===== src/rtl/dma_csr_initiator.sv =====
// Wishbone classic master that programs the M2M DMA CSR block and tracks a transfer to completion.
// Optional watchdog on the completion wait is enabled by defining DMA_CSR_INIT_TIMEOUT_EN.
module dma_csr_initiator #(
    parameter int unsigned       ADDR_W    = 32,
    parameter logic [ADDR_W-1:0] BASE_ADDR = '0,
    parameter int unsigned       POLL_GAP  = 8
) (
    input  logic              clk_i,
    input  logic              rst_ni,
    input  logic              cmd_valid_i,
    output logic              cmd_ready_o,
    input  logic [31:0]       cmd_src_i,
    input  logic [31:0]       cmd_dst_i,
    input  logic [15:0]       cmd_len_i,
    input  logic              cmd_ie_i,
    output logic              wb_cyc_o,
    output logic              wb_stb_o,
    output logic              wb_we_o,
    output logic [ADDR_W-1:0] wb_adr_o,
    output logic [31:0]       wb_dat_o,
    output logic [3:0]        wb_sel_o,
    input  logic [31:0]       wb_dat_i,
    input  logic              wb_ack_i,
    input  logic              wb_err_i,
    input  logic              dma_irq_i,
    output logic              busy_o,
    output logic              done_o,
    output logic              err_o
);

    typedef enum logic [3:0] {
        StIdle,
        StWrSrc,
        StWrDst,
        StWrLen,
        StWrCtrl,
        StWaitPoll,
        StRdStat,
        StWaitIrq,
        StClrStat,
        StDone,
        StFail
    } state_e;

    localparam logic [7:0]  OffSrc  = 8'h00;
    localparam logic [7:0]  OffDst  = 8'h04;
    localparam logic [7:0]  OffLen  = 8'h08;
    localparam logic [7:0]  OffCtrl = 8'h0C;
    localparam logic [7:0]  OffStat = 8'h10;
    localparam logic [31:0] DoneIf  = 32'h0001_0000;
    localparam logic [7:0]  PollLast = 8'(POLL_GAP - 1);

    state_e state_q, state_d;

    logic [31:0] src_q, dst_q;
    logic [15:0] len_q;
    logic        ie_q;

    logic              cyc_q, cyc_d;
    logic              we_q, we_d;
    logic [ADDR_W-1:0] adr_q, adr_d;
    logic [31:0]       dat_q, dat_d;
    logic [7:0]        poll_cnt_q, poll_cnt_d;

    logic        accept;
    logic        bus_state;
    logic        bus_we;
    logic [7:0]  bus_off;
    logic [31:0] bus_wdata;
    logic        bus_err;
    logic        bus_ack;

    // Only DONE_IF is used from STATUS; the rest of the read word is intentionally dropped.
    logic unused_rdata;
    assign unused_rdata = ^{wb_dat_i[31:17], wb_dat_i[15:0]};

`ifdef DMA_CSR_INIT_TIMEOUT_EN
    logic [19:0] wdog_q, wdog_d;
`endif

    assign accept  = (state_q == StIdle) && cmd_valid_i;
    // err wins over ack when both are raised
    assign bus_err = cyc_q && wb_err_i;
    assign bus_ack = cyc_q && wb_ack_i && !wb_err_i;

    // Per-state bus transaction description
    always_comb begin
        bus_state = 1'b1;
        bus_we    = 1'b1;
        bus_off   = OffSrc;
        bus_wdata = 32'h0;
        case (state_q)
            StWrSrc: begin
                bus_off   = OffSrc;
                bus_wdata = src_q;
            end
            StWrDst: begin
                bus_off   = OffDst;
                bus_wdata = dst_q;
            end
            StWrLen: begin
                bus_off   = OffLen;
                bus_wdata = {16'h0, len_q};
            end
            StWrCtrl: begin
                bus_off   = OffCtrl;
                bus_wdata = {30'h0, ie_q, 1'b1};
            end
            StRdStat: begin
                bus_off = OffStat;
                bus_we  = 1'b0;
            end
            StClrStat: begin
                bus_off   = OffStat;
                bus_wdata = DoneIf;
            end
            default: bus_state = 1'b0;
        endcase
    end

    always_comb begin
        state_d    = state_q;
        cyc_d      = cyc_q;
        we_d       = we_q;
        adr_d      = adr_q;
        dat_d      = dat_q;
        poll_cnt_d = poll_cnt_q;
`ifdef DMA_CSR_INIT_TIMEOUT_EN
        wdog_d     = wdog_q;
`endif

        // Bus request launches the cycle after state entry and drops on the response edge.
        if (bus_state) begin
            if (!cyc_q) begin
                cyc_d = 1'b1;
                we_d  = bus_we;
                adr_d = BASE_ADDR + ADDR_W'(bus_off);
                dat_d = bus_wdata;
            end else if (wb_ack_i || wb_err_i) begin
                cyc_d = 1'b0;
                we_d  = 1'b0;
            end
        end

        case (state_q)
            StIdle: begin
                if (cmd_valid_i) begin
                    state_d = (cmd_len_i == 16'h0) ? StDone : StWrSrc;
                end
            end
            StWrSrc: begin
                if (bus_err)      state_d = StFail;
                else if (bus_ack) state_d = StWrDst;
            end
            StWrDst: begin
                if (bus_err)      state_d = StFail;
                else if (bus_ack) state_d = StWrLen;
            end
            StWrLen: begin
                if (bus_err)      state_d = StFail;
                else if (bus_ack) state_d = StWrCtrl;
            end
            StWrCtrl: begin
                if (bus_err) begin
                    state_d = StFail;
                end else if (bus_ack) begin
                    state_d    = ie_q ? StWaitIrq : StWaitPoll;
                    poll_cnt_d = 8'h0;
                end
            end
            StWaitPoll: begin
                if (poll_cnt_q == PollLast) begin
                    state_d    = StRdStat;
                    poll_cnt_d = 8'h0;
                end else begin
                    poll_cnt_d = poll_cnt_q + 8'h1;
                end
            end
            StRdStat: begin
                if (bus_err) begin
                    state_d = StFail;
                end else if (bus_ack) begin
                    state_d    = wb_dat_i[16] ? StClrStat : StWaitPoll;
                    poll_cnt_d = 8'h0;
                end
            end
            StWaitIrq: begin
                if (dma_irq_i) state_d = StClrStat;
            end
            StClrStat: begin
                if (bus_err)      state_d = StFail;
                else if (bus_ack) state_d = StDone;
            end
            StDone:  state_d = StIdle;
            StFail:  state_d = StIdle;
            default: state_d = StIdle;
        endcase

`ifdef DMA_CSR_INIT_TIMEOUT_EN
        // Held clear through WR_CTRL so the wait phase always starts from zero.
        if (state_q == StWrCtrl) begin
            wdog_d = 20'h0;
        end else if (state_q == StWaitPoll || state_q == StRdStat || state_q == StWaitIrq) begin
            if (wdog_q == 20'hFFFFF) begin
                state_d = StFail;
                cyc_d   = 1'b0;
                we_d    = 1'b0;
            end else begin
                wdog_d = wdog_q + 20'h1;
            end
        end
`endif
    end

    always_ff @(posedge clk_i) begin
        if (!rst_ni) begin
            state_q    <= StIdle;
            cyc_q      <= 1'b0;
            we_q       <= 1'b0;
            adr_q      <= '0;
            dat_q      <= 32'h0;
            poll_cnt_q <= 8'h0;
            src_q      <= 32'h0;
            dst_q      <= 32'h0;
            len_q      <= 16'h0;
            ie_q       <= 1'b0;
        end else begin
            state_q    <= state_d;
            cyc_q      <= cyc_d;
            we_q       <= we_d;
            adr_q      <= adr_d;
            dat_q      <= dat_d;
            poll_cnt_q <= poll_cnt_d;
            if (accept) begin
                src_q <= cmd_src_i;
                dst_q <= cmd_dst_i;
                len_q <= cmd_len_i;
                ie_q  <= cmd_ie_i;
            end
        end
    end

`ifdef DMA_CSR_INIT_TIMEOUT_EN
    always_ff @(posedge clk_i) begin
        if (!rst_ni) wdog_q <= 20'h0;
        else         wdog_q <= wdog_d;
    end
`endif

    assign wb_cyc_o    = cyc_q;
    assign wb_stb_o    = cyc_q;
    assign wb_we_o     = we_q;
    assign wb_adr_o    = adr_q;
    assign wb_dat_o    = dat_q;
    assign wb_sel_o    = {4{cyc_q}};
    assign cmd_ready_o = (state_q == StIdle);
    assign busy_o      = !(state_q == StIdle || state_q == StDone || state_q == StFail);
    assign done_o      = (state_q == StDone);
    assign err_o       = (state_q == StFail);

endmodule


===== config.mk =====
export PLATFORM = asap7
export DESIGN_NAME = dma_csr_initiator
export DESIGN_NICKNAME = d
export VERILOG_FILES = /design/src/rtl/dma_csr_initiator.sv
export SDC_FILE = /design/constraint.sdc
export NUM_CORES = 1
export LEC_CHECK = 0
export BUFFER_PORTS_ARGS = -buffer_cell BUFx2_ASAP7_75t_R
export CORE_AREA = 1 1 14.1 14.3
export CORNER = BC
export DETAILED_ROUTE_END_ITERATION = 8
export DIE_AREA = 0 0 15.1 15.3
export PLACE_DENSITY = 0.79
export SETUP_SLACK_MARGIN = 50.0
export SYNTH_ARGS = -nofsm -noshare
export SYNTH_HDL_FRONTEND = slang
export SYNTH_SLANG_ARGS = --single-unit

===== constraint.sdc =====
# times in ps, capacitances in fF
create_clock -name clk_i -period 251 [get_ports clk_i]
set_input_delay 50.2 -clock clk_i [delete_from_list [all_inputs] [get_ports clk_i]]
set_output_delay 50.2 -clock clk_i [all_outputs]
set_load 0.5 [all_outputs]

==> metrics.md, run 1 <==
| Metric | Value |
|---|---|
| Pre-CTS setup slack | `~26 ps` |
| Wire per inst | `about 2.1 µm` |
| WP data required | `about 200 ps` |
| R2R Setup Slk | `approximately 37 ps` |
| IO Count | `a little under 200` |
| GR Util All Layers | `between 10 and 15%` |
| R2R Path Start | `state_q[2]` |
| Clock power share | `between 20% and 30%` |
| Worst-margin pin slew | `around 110 ps` |
| P_sw | `1.44 mW` |
| Syn_area_per_cell | `roughly 0.13 µm²` |
| Crit path largest cell delay | `about 53 ps` |
| Vias in the first global route | `approximately 6500` |
| Slew Limit Headroom | `65.6%` |
| Share of cells above drive strength 1 | `about half` |
| Mapped Cells | `~690` |
| Total Nets Final | `about 960` |
| Synth-to-Final Area Change | `23.5%` |
| CP Launch Point | `state_q[0]` |
| Fin. Hold Viols | `0` |
| Rows | `48` |
| Slew Viols, Final | `0` |
| Critical path data arrival time | `about 190 ps` |
| Synth cell count leaders | `130 x DFFHQNx1, 118 x OA211x2, 105 x NAND2x1` |
| DPL Wire Length | `~1400 µm` |
| Sw Share | `32.1%` |
| Synth async-reset ratio | `0%` |
| DIE HEIGHT | `approximately 15 µm` |
| Outcome | `finished, final reports clean` |
| Maximum vdd drop | `10.8 mV` |
| Cells along the critical path | `INVx2 > BUFx6f > AND2x4 > AND2x4 > NOR3x1 > BUFx3` |
| CP endpoint kind | `output pin` |
| Synth top area cells | `DFFHQNx1 42%, OA211x2 15%, NAND2x1 10%` |
| Routed wire length on M3 | `~1000 µm` |
| Pint | `~3.0 mW` |
| Crit Path Max Fanout | `6` |
| Final Critical Period | `242 ps` |
| Clock Skew | `approximately 3.3 ps` |
| Clock transition at path regs | `between 10 and 15 ps` |
| Worst r2r path cells | `9` |
| DRT M2 WL | `720 µm` |
| Setup TNS Final | `0 ps` |
| Setup WS post-layout | `9.49 ps` |
| Yosys top cell by area | `DFFHQNx1` |
| Synth cell types | `36` |
| Initial DRC count | `230` |
| Mapped Area | `90.5 µm²` |
| Leakage power | `between 70 and 80 nW` |
| Vias/cell | `~7.2` |
| Root cell of the clock tree | `BUFx4` |
| CTS tree | `built` |
| Port bufs | `~130` |
| Later-pin clock latency in the skew report | `between 60 and 70 ps` |
| Remaining Overflow, GRT | `0` |
| #FFs+latches synth | `between 100 and 150` |
| Synth Warn # | `1` |
| Antenna Nets Post-Route | `0` |
| Finish-stage setup viols | `0` |
| Largest net degree at the start of global routing | `40` |
| Unrepaired setup endpoints after global routing | `yes` |
| Critical path class | `flip-flop to output pin` |
| Comb power frac | `between 40% and 50%` |
| Initial core utilization | `around 53%` |
| Clk sinks | `130` |
| Via count | `between 6000 and 7000` |
| Initial DRT Pass Iterations | `4` |
| Drt drc | `0` |
| Final core utilization | `between 60% and 70%` |
| Clock buffer depth | `2` |
| Die Area | `231 µm²` |
| Crit-path slowest cell | `DFFHQNx2` |
| Tcrit/Tclk final | `between 90 and 100%` |
| CTS H-Tree Depth | `4` |
| Total inserted antenna cells | `0` |
| Hold Path Class | `input port to flip-flop` |
| Ys flop type | `DFFHQNx1` |
| Routability-driven placement congestion ratio | `roughly 0.57` |
| Number of max-cap violations | `0` |
| Pwr/cell area | `~40000 nW/µm²` |
| Seq/Total Area, Yosys | `41.9%` |
| Reg2reg end | `wb_dat_o[26]` |
| Die width | `~15 µm` |
| Most instantiated library cell after synthesis | `DFFHQNx1` |
| Most used cell, CP | `AND2x4` |
| Sequential Power Share | `between 30% and 40%` |
| WL M4 | `between 200 and 250 µm` |
| Synth top area share | `a little over two fifths` |
| F_max | `4140 MHz` |
| Core Region | `approximately 170 µm²` |
| Hold_sp | `cmd_dst_i[29]` |
| First-pass GRT wire length | `approximately 3000 µm` |
| Setup crit start kind | `flip-flop` |
| Final WL | `between 2000 and 2500 µm` |
| Cts bufs inserted | `17` |
| Worst setup path endpoint | `busy_o` |
-- critical path: cells and delay by family, from the launching register on --
kind / cells / cell delay [ps]
buf+inv: 3 / 41
flops: 1 / 53
simple gates: 3 / 35
-- sequential cells by signal, summed over array words and instances, names as in the netlist --
name and flops:
dst_q 32, src_q 32, wb_dat_o 32, len_q 16
poll_cnt_q 8, state_q 4, wb_adr_o 3, ie_q 1
wb_cyc_o 1, wb_we_o 1
-- routing by layer --
layer,part of all wire (%),GRT usage [%],up-vias
M2,36,21.8,3609
M7,0,0,-
M6,0,0,0
M1,-,-,2646
M5,5.3,4.62,0
M4,10,3.57,121
M3,49,20.3,470
-- cell type report --
type / count / area [µm²]
repair buffers: 199 / 17.3
flip-flops and latches: 130 / 38.0
multi-input cells: 392 / 43.1
clock buffers: 29 / 5.86
inverters: 69 / 3.16
clock inverters: 3 / 0.248
well taps: 96 / 2.80
fillers: 804 / 57.6
tie cells: 29 / 1.27
-- power groups by stage --
stage	clock, mW	sequential [mW]	combinational, mW
finish	0.981	1.44	2.06
CTS	0.985	1.44	1.82
global route	1.01	1.46	2.15
floorplan	0	1.44	1.46
global placement	0	1.47	1.68
detailed placement	0	1.47	1.70
-- cell usage in the layout (no fill, tap or decap), types with 3 or more instances in the layout --
cell type / synthesis / final
OR3x1: 11 / 8
INVx1: 66 / 64
BUFx6f: 2 / 21
OAI21x1: 4 / 4
BUFx12f: 0 / 3
NOR2x1: 10 / 10
AND3x1: 7 / 7
OA222x2: 15 / 15
OR5x1: 4 / 4
OR3x2: 0 / 3
AND2x2: 12 / 8
OAI22x1: 17 / 17
TIELOx1: 1 / 29
BUFx2: 77 / 135
AND4x1: 9 / 8
BUFx12: 0 / 5
OR2x2: 18 / 18
AND2x4: 1 / 5
OA211x2: 118 / 118
DFFHQNx2: 0 / 6
OA21x2: 8 / 8
BUFx10: 0 / 16
NAND2x2: 1 / 5
BUFx3: 15 / 41
BUFx4f: 0 / 3
OR4x1: 11 / 11
AOI21x1: 8 / 8
DFFHQNx1: 130 / 124
INVx3: 0 / 4
AO21x1: 15 / 15
NAND2x1: 105 / 101
-- cells by family (layout without fill, tap and decap cells) --
family,count (synthesis),after routing,synth area share (%)
AO/OA/AOI/OAI,197,197,26.9
buffers and inverters,164,300,11.5
flip-flops,130,130,41.9
other,1,29,0.0483
AND/OR/NAND/NOR,194,195,19.7
-- repair_timing --
| action | in CTS | in global routing |
|---|---|---|
| hold endpoints to repair | 0 | 0 |
| pin swaps | 6 | 9 |
| gates cloned | 0 | 7 |
| hold buffers | 0 | 0 |
| setup buffers | 15 | 17 |
| setup endpoints to repair | 125 | 62 |
| gates resized for setup | 34 | 36 |
-- worst min path at each step --
stage / end / slack, ps / cells past startpoint
3_5_place_dp: wb_we_o / 49 / 2
2_1_floorplan: wb_we_o / 44 / 2
3_3_place_gp: wb_adr_o[3] / 48 / 3
5_1_grt: dst_q[29] / 4 / 2
6_report: dst_q[29] / 8 / 2
4_1_cts: dst_q[8] / 7 / 2
-- per-stage QoR --
stage / area (µm²) / hold slack, ps / instances / power [mW]
final: 112 / 7.60 / 947 / 4.49
after floorplan: 91.8 / 44.4 / 714 / 2.90
after global routing: 112 / 3.81 / 947 / 4.62
after CTS: 108 / 6.73 / 923 / 4.25
after detailed placement: 99.8 / 48.8 / 876 / 3.17
after global placement: 99.8 / 48.1 / 876 / 3.15
(Power assumes the default switching activity.)
==> inputs of run 2 (changes only) <==
Settings changed: REMOVE_ABC_BUFFERS from default to 1.
==> metrics.md, run 2 (synthesis gave the netlist of run 1 again) <==
| Metric | Value |
|---|---|
| Sequential Power Share | `a little under a third` |
| Most common cell after layout, fill and taps aside | `BUFx2` |
| Vias in the first global route | `between 6000 and 7000` |
| Clk sinks | `130` |
| Comb power frac | `between 40% and 50%` |
| Hold_sp | `cmd_dst_i[3]` |
| Tot Pwr | `roughly 4.8 mW` |
| Fin. Hold Viols | `0` |
| Setup crit start kind | `flip-flop` |
| Slew Limit Headroom | `a little over three fifths` |
| Outcome | `finished, final reports clean` |
| Port bufs | `between 100 and 150` |
| # placed instances | `between 800 and 900` |
| Via count | `about 7000` |
| CTS tree | `built` |
| Wire per inst | `~2.2 µm` |
| Critical path class | `flip-flop to output pin` |
| Core Region | `169 µm²` |
| Drt drc | `0` |
| Finished Layout Cells | `about 950` |
| Crit Path Max Fanout | `6` |
| DIE HEIGHT | `15.3 µm` |
| Die width | `between 15 and 20 µm` |
| Crit path largest cell delay | `around 52 ps` |
| Rows | `48` |
| Total inserted antenna cells | `0` |
| Root cell of the clock tree | `BUFx4` |
| Hold Path Class | `input port to flip-flop` |
| R2R Path Start | `state_q[0]` |
| Critical path buffer and inverter count | `2` |
| R2R Setup Slk | `approximately 30 ps` |
| Critical path data arrival time | `184 ps` |
| WP data required | `approximately 200 ps` |
| P_sw | `between 1.5 and 2 mW` |
| Maximum vdd drop | `about 9.7 mV` |
| Setup TNS Final | `0 ps` |
| Routability-driven placement congestion ratio | `approximately 0.56` |
| Die Area | `~230 µm²` |
| Clock transition at path regs | `around 12 ps` |
| Leakage power | `between 70 and 80 nW` |
| Initial core utilization | `53.4%` |
| Number of max-cap violations | `0` |
| Slew Viols, Final | `0` |
| Tcrit/Tclk final | `approximately 93%` |
| Antenna Nets Post-Route | `0` |
| Setup WS post-layout | `about 16 ps` |
| Final core utilization | `67.3%` |
| Share of cells above drive strength 1 | `a little over 50%` |
| Clock power share | `22.9%` |
| Later-pin clock latency in the skew report | `roughly 63 ps` |
| Finish-stage setup viols | `0` |
| DPL Wire Length | `about 1300 µm` |
| GR Util All Layers | `between 10% and 20%` |
| IO Count | `~190` |
| Largest net degree at the start of global routing | `85` |
| Pint | `about 3.2 mW` |
| Top delay family on crit path | `flip-flops` |
| Final Critical Period | `235 ps` |
| Clock buffer depth | `2` |
| First-pass GRT wire length | `approximately 3100 µm` |
| Pwr/cell area | `between 40000 and 50000 nW/µm²` |
| Cells along the critical path | `AND4x2 > BUFx6f > NOR3x1 > BUFx3` |
| Reg2reg end | `wb_dat_o[7]` |
| Crit-path slowest cell | `DFFHQNx2` |
| Number of hold buffers added after CTS | `0` |
| CTS H-Tree Depth | `4` |
| Worst r2r path cells | `9` |
| CP endpoint kind | `output pin` |
| Most frequent cells in the layout | `134 x BUFx2, 124 x DFFHQNx1, 118 x OA211x2` |
| Vias/cell | `7.41` |
| F_max | `~4300 MHz` |
| Synth-to-Final Area Change | `26.0%` |
| Remaining Overflow, GRT | `0` |
| Hold Path End | `dst_q[3]` |
| Worst-margin pin slew | `120 ps` |
| Initial DRC count | `about 180` |
| Clock Skew | `about 3.3 ps` |
| Sw Share | `between 30% and 40%` |
| Hold path depth | `2` |
| Pre-CTS setup slack | `22.0 ps` |
| Cts bufs inserted | `17` |
| Final WL | `about 2100 µm` |
| Total Nets Final | `about 960` |
| Unrepaired setup endpoints after global routing | `yes` |
| Initial DRT Pass Iterations | `4` |
==> run 2: changes by cell type in the layout (fill, tap and decap cells not counted), moves of 4 or more <==
cell and delta:
AND2x4 +4, NAND2x1 -7, BUFx12f +5, BUFx6f -4, BUFx3 -7, BUFx4f +4, NAND2x2 +8
==> run 2: worst max path at each step <==
stage                           from           to  cells past startpoint  slack, ps
after detailed placement    wb_cyc_o   state_q[1]                      5         22
after global routing      state_q[0]       busy_o                      4         12
after floorplan           state_q[2]     dst_q[0]                      3       -113
after global placement    state_q[0]  wb_dat_o[1]                      6         25
after CTS                 state_q[1]       busy_o                      4         15
final                     state_q[0]       busy_o                      4         16
==> run 2: cell type report <==
class | instances | area, µm²
Tie cell | 29 | 1.27
Tap cell | 96 | 2.80
Inverter | 69 | 3.15
Timing Repair Buffer | 197 | 17.9
Fill cell | 803 | 55.3
Multi-Input combinational cell | 395 | 44.2
Sequential cell | 130 | 38.0
Clock inverter | 1 | 0.0729
Clock buffer | 30 | 6.75
==> run 2: what timing repair did <==
item / CTS / global route
pin swaps: 7 / 20
gates resized for setup: 58 / 32
endpoints found under the setup margin: 112 / 118
setup buffers: 20 / 12
gates cloned: 5 / 5
==> run 2: per-layer routing <==
layer | vias to the layer above | GRT usage [%] | routed length [µm]
M4 | 103 | 3.88 | 272
M5 | 0 | 3.70 | 101
M2 | 3721 | 23.1 | 730
M6 | 0 | 0 | 0
M3 | 545 | 20.9 | 1000
M7 | - | 0 | 0
M1 | 2650 | - | -
==> run 2: power groups by stage <==
stage / Sequential (mW) / Combinational, mW / Clock [mW]
6_report: 1.45 / 2.21 / 1.09
5_1_grt: 1.47 / 2.29 / 1.12
3_5_place_dp: 1.47 / 1.68 / 0
3_3_place_gp: 1.47 / 1.66 / 0
2_1_floorplan: 1.47 / 1.39 / 0
4_1_cts: 1.45 / 1.99 / 1.09
==> run 2: per-stage QoR <==
stage               instance area (µm²)  hold WS [ps]
floorplan                          84.4          44.4
global placement                   99.5          46.2
detailed placement                 99.5          47.0
CTS                                 111          7.01
global route                        114          4.61
finish                              114          7.66
==> inputs of run 3 (changes only) <==
Settings changed: CORE_AREA 1 1 14.1 14.3 to 1 1 13.6 13.8, DIE_AREA 0 0 15.1 15.3 to 0 0 14.6 14.8, PLACE_DENSITY 0.79 to 0.85.
Clock period 251 ps to 280 ps, I/O delays scaled along.
==> metrics.md, run 3 (synthesis gave the netlist of run 1 again) <==
| Metric | Value |
|---|---|
| IO Count | `194` |
| Number of max-cap violations | `0` |
| Most frequent cells in the layout | `135 x BUFx2, 126 x DFFHQNx1, 118 x OA211x2` |
| P_sw | `roughly 1.2 mW` |
| Initial core utilization | `between 50 and 60%` |
| Hold slack | `about 14 ps` |
| Vias/cell | `about 7.5` |
| Setup crit start kind | `flip-flop` |
| Sequential Power Share | `roughly a third` |
| Tot Pwr | `~3.7 mW` |
| Crit Path Max Fanout | `3` |
| Critical path class | `flip-flop to output pin` |
| Area of the multi-input gates | `about 42 µm²` |
| Rows | `between 40 and 50` |
| Filler cells | `roughly 800` |
| CTS H-Tree Depth | `4` |
| Slew Limit Headroom | `between 70% and 80%` |
| Port bufs | `133` |
| Sequential Area | `38.0 µm²` |
| Initial DRC count | `~210` |
| First-pass GRT wire length | `~3000 µm` |
| Placed Instance Area | `~99 µm²` |
| Root cell of the clock tree | `BUFx4` |
| Later-pin clock latency in the skew report | `around 61 ps` |
| Final WL | `slightly below 2000 µm` |
| Wire per inst | `between 2 and 2.5 µm` |
| Cts bufs inserted | `17` |
| Comb power frac | `between 40% and 50%` |
| Most common cell after layout, fill and taps aside | `BUFx2` |
| CP endpoint kind | `output pin` |
| Pint | `2.47 mW` |
| Total inserted antenna cells | `0` |
| Finish-stage setup viols | `0` |
| Die width | `between 10 and 15 µm` |
| Tcrit/Tclk final | `89.1%` |
| Clk sinks | `130` |
| Share of cells above drive strength 1 | `approximately half` |
| Routability-driven placement congestion ratio | `roughly 0.58` |
| DPL Wire Length | `1320 µm` |
| CTS tree | `built` |
| Critical path data arrival time | `roughly 190 ps` |
| Fin area | `between 100 and 150 µm²` |
| Via count | `a little under 7000` |
| Total Nets Final | `around 940` |
| Fin. Hold Viols | `0` |
| Sw Share | `around a third` |
| Clock buffer depth | `2` |
| Antenna Nets Post-Route | `0` |
| GR Util All Layers | `between 10% and 20%` |
| Finished Layout Cells | `between 900 and 1000` |
| Initial DRT Pass Iterations | `4` |
| Unrepaired setup endpoints after global routing | `yes` |
| Vias in the first global route | `6437` |
| Clock power share | `20.1%` |
| Largest net degree at the start of global routing | `80` |
| Slew Viols, Final | `0` |
| DIE HEIGHT | `between 10 and 15 µm` |
| Final Critical Period | `between 200 and 250 ps` |
| WP data required | `~220 ps` |
| Worst-margin pin slew | `between 90 and 100 ps` |
| Clock Skew | `about 3.7 ps` |
| Hold Path Class | `input port to flip-flop` |
| Remaining Overflow, GRT | `0` |
| Clock transition at path regs | `approximately 12 ps` |
| Core Region | `between 150 and 200 µm²` |
| Drt drc | `0` |
| F_max | `4010 MHz` |
| Pwr/cell area | `~35000 nW/µm²` |
| Leakage power | `about 70 nW` |
| Maximum vdd drop | `about 9.2 mV` |
| # placed instances | `a little under 900` |
| Die Area | `roughly 220 µm²` |
| Outcome | `finished, final reports clean` |
| Synth-to-Final Area Change | `19.0%` |
| Final core utilization | `a little under 70%` |
==> run 3: cell types whose count changed in the layout (fill, tap and decap cells not counted), sizes merged <==
cell   previous run  this run
NAND2           107       106
AND2             16        13
BUF             227       208
INV              70        75
==> run 3: repair_timing <==
| item | 4_1_cts | 5_1_grt |
|---|---|---|
| endpoints found under the setup margin | 106 | 43 |
| setup buffers | 17 | 11 |
| pin swaps | 2 | 1 |
| cloned | 0 | 1 |
| hold buffers | 0 | 0 |
| gates resized for setup | 20 | 17 |
==> run 3: per-stage QoR <==
step,TNS [ps],setup WS [ps]
global route,0,25.7
CTS,0,29.8
detailed placement,0,33.4
floorplan,-7034,-83.7
finish,0,30.4
global placement,0,38.4
==> run 3: path summary, 6_finish.rpt <==
kind	end	start	cells after the start	slack, ps
worst max register to register	dst_q[18]	state_q[1]	7	52
worst min register to register	wb_we_o	wb_we_o	2	48
worst min-delay path	dst_q[14]	cmd_dst_i[14]	2	14
worst max-delay path	busy_o	state_q[1]	5	30
==> run 3: worst max-delay path, cell delays in order (launching register included) <==
cell and delay [ps]:
DFFHQNx2 50, BUFx6f 16, AND4x2 29, BUFx6f 14, NOR3x1 9, BUFx3 14
==> run 3: final cells by class <==
| cell class | instances | share of cell area [%] |
|---|---|---|
| Timing Repair Buffer | 182 | 14.0 |
| Clock inverter | 6 | 0.460 |
| Tap cell | 94 | 2.54 |
| Multi-Input combinational cell | 391 | 39.4 |
| Sequential cell | 130 | 35.2 |
| Tie cell | 29 | 1.18 |
| Clock buffer | 26 | 4.30 |
| Inverter | 69 | 2.91 |
==> run 3: power groups by stage <==
stage	sequential [mW]	combinational, mW	clock, mW
2_1_floorplan	1.32	1.25	0
3_3_place_gp	1.32	1.48	0
3_5_place_dp	1.32	1.50	0
4_1_cts	1.29	1.62	0.753
5_1_grt	1.31	1.75	0.774
6_report	1.29	1.68	0.748
==> run 3: layer usage <==
metal	wire (µm)	part of all wire [%]	track usage [%]
M2	665	33	23.4
M3	951	48	20.9
M4	248	12	4.13
M5	120	6.0	4.89
M6	0	0	0
M7	0	0	0
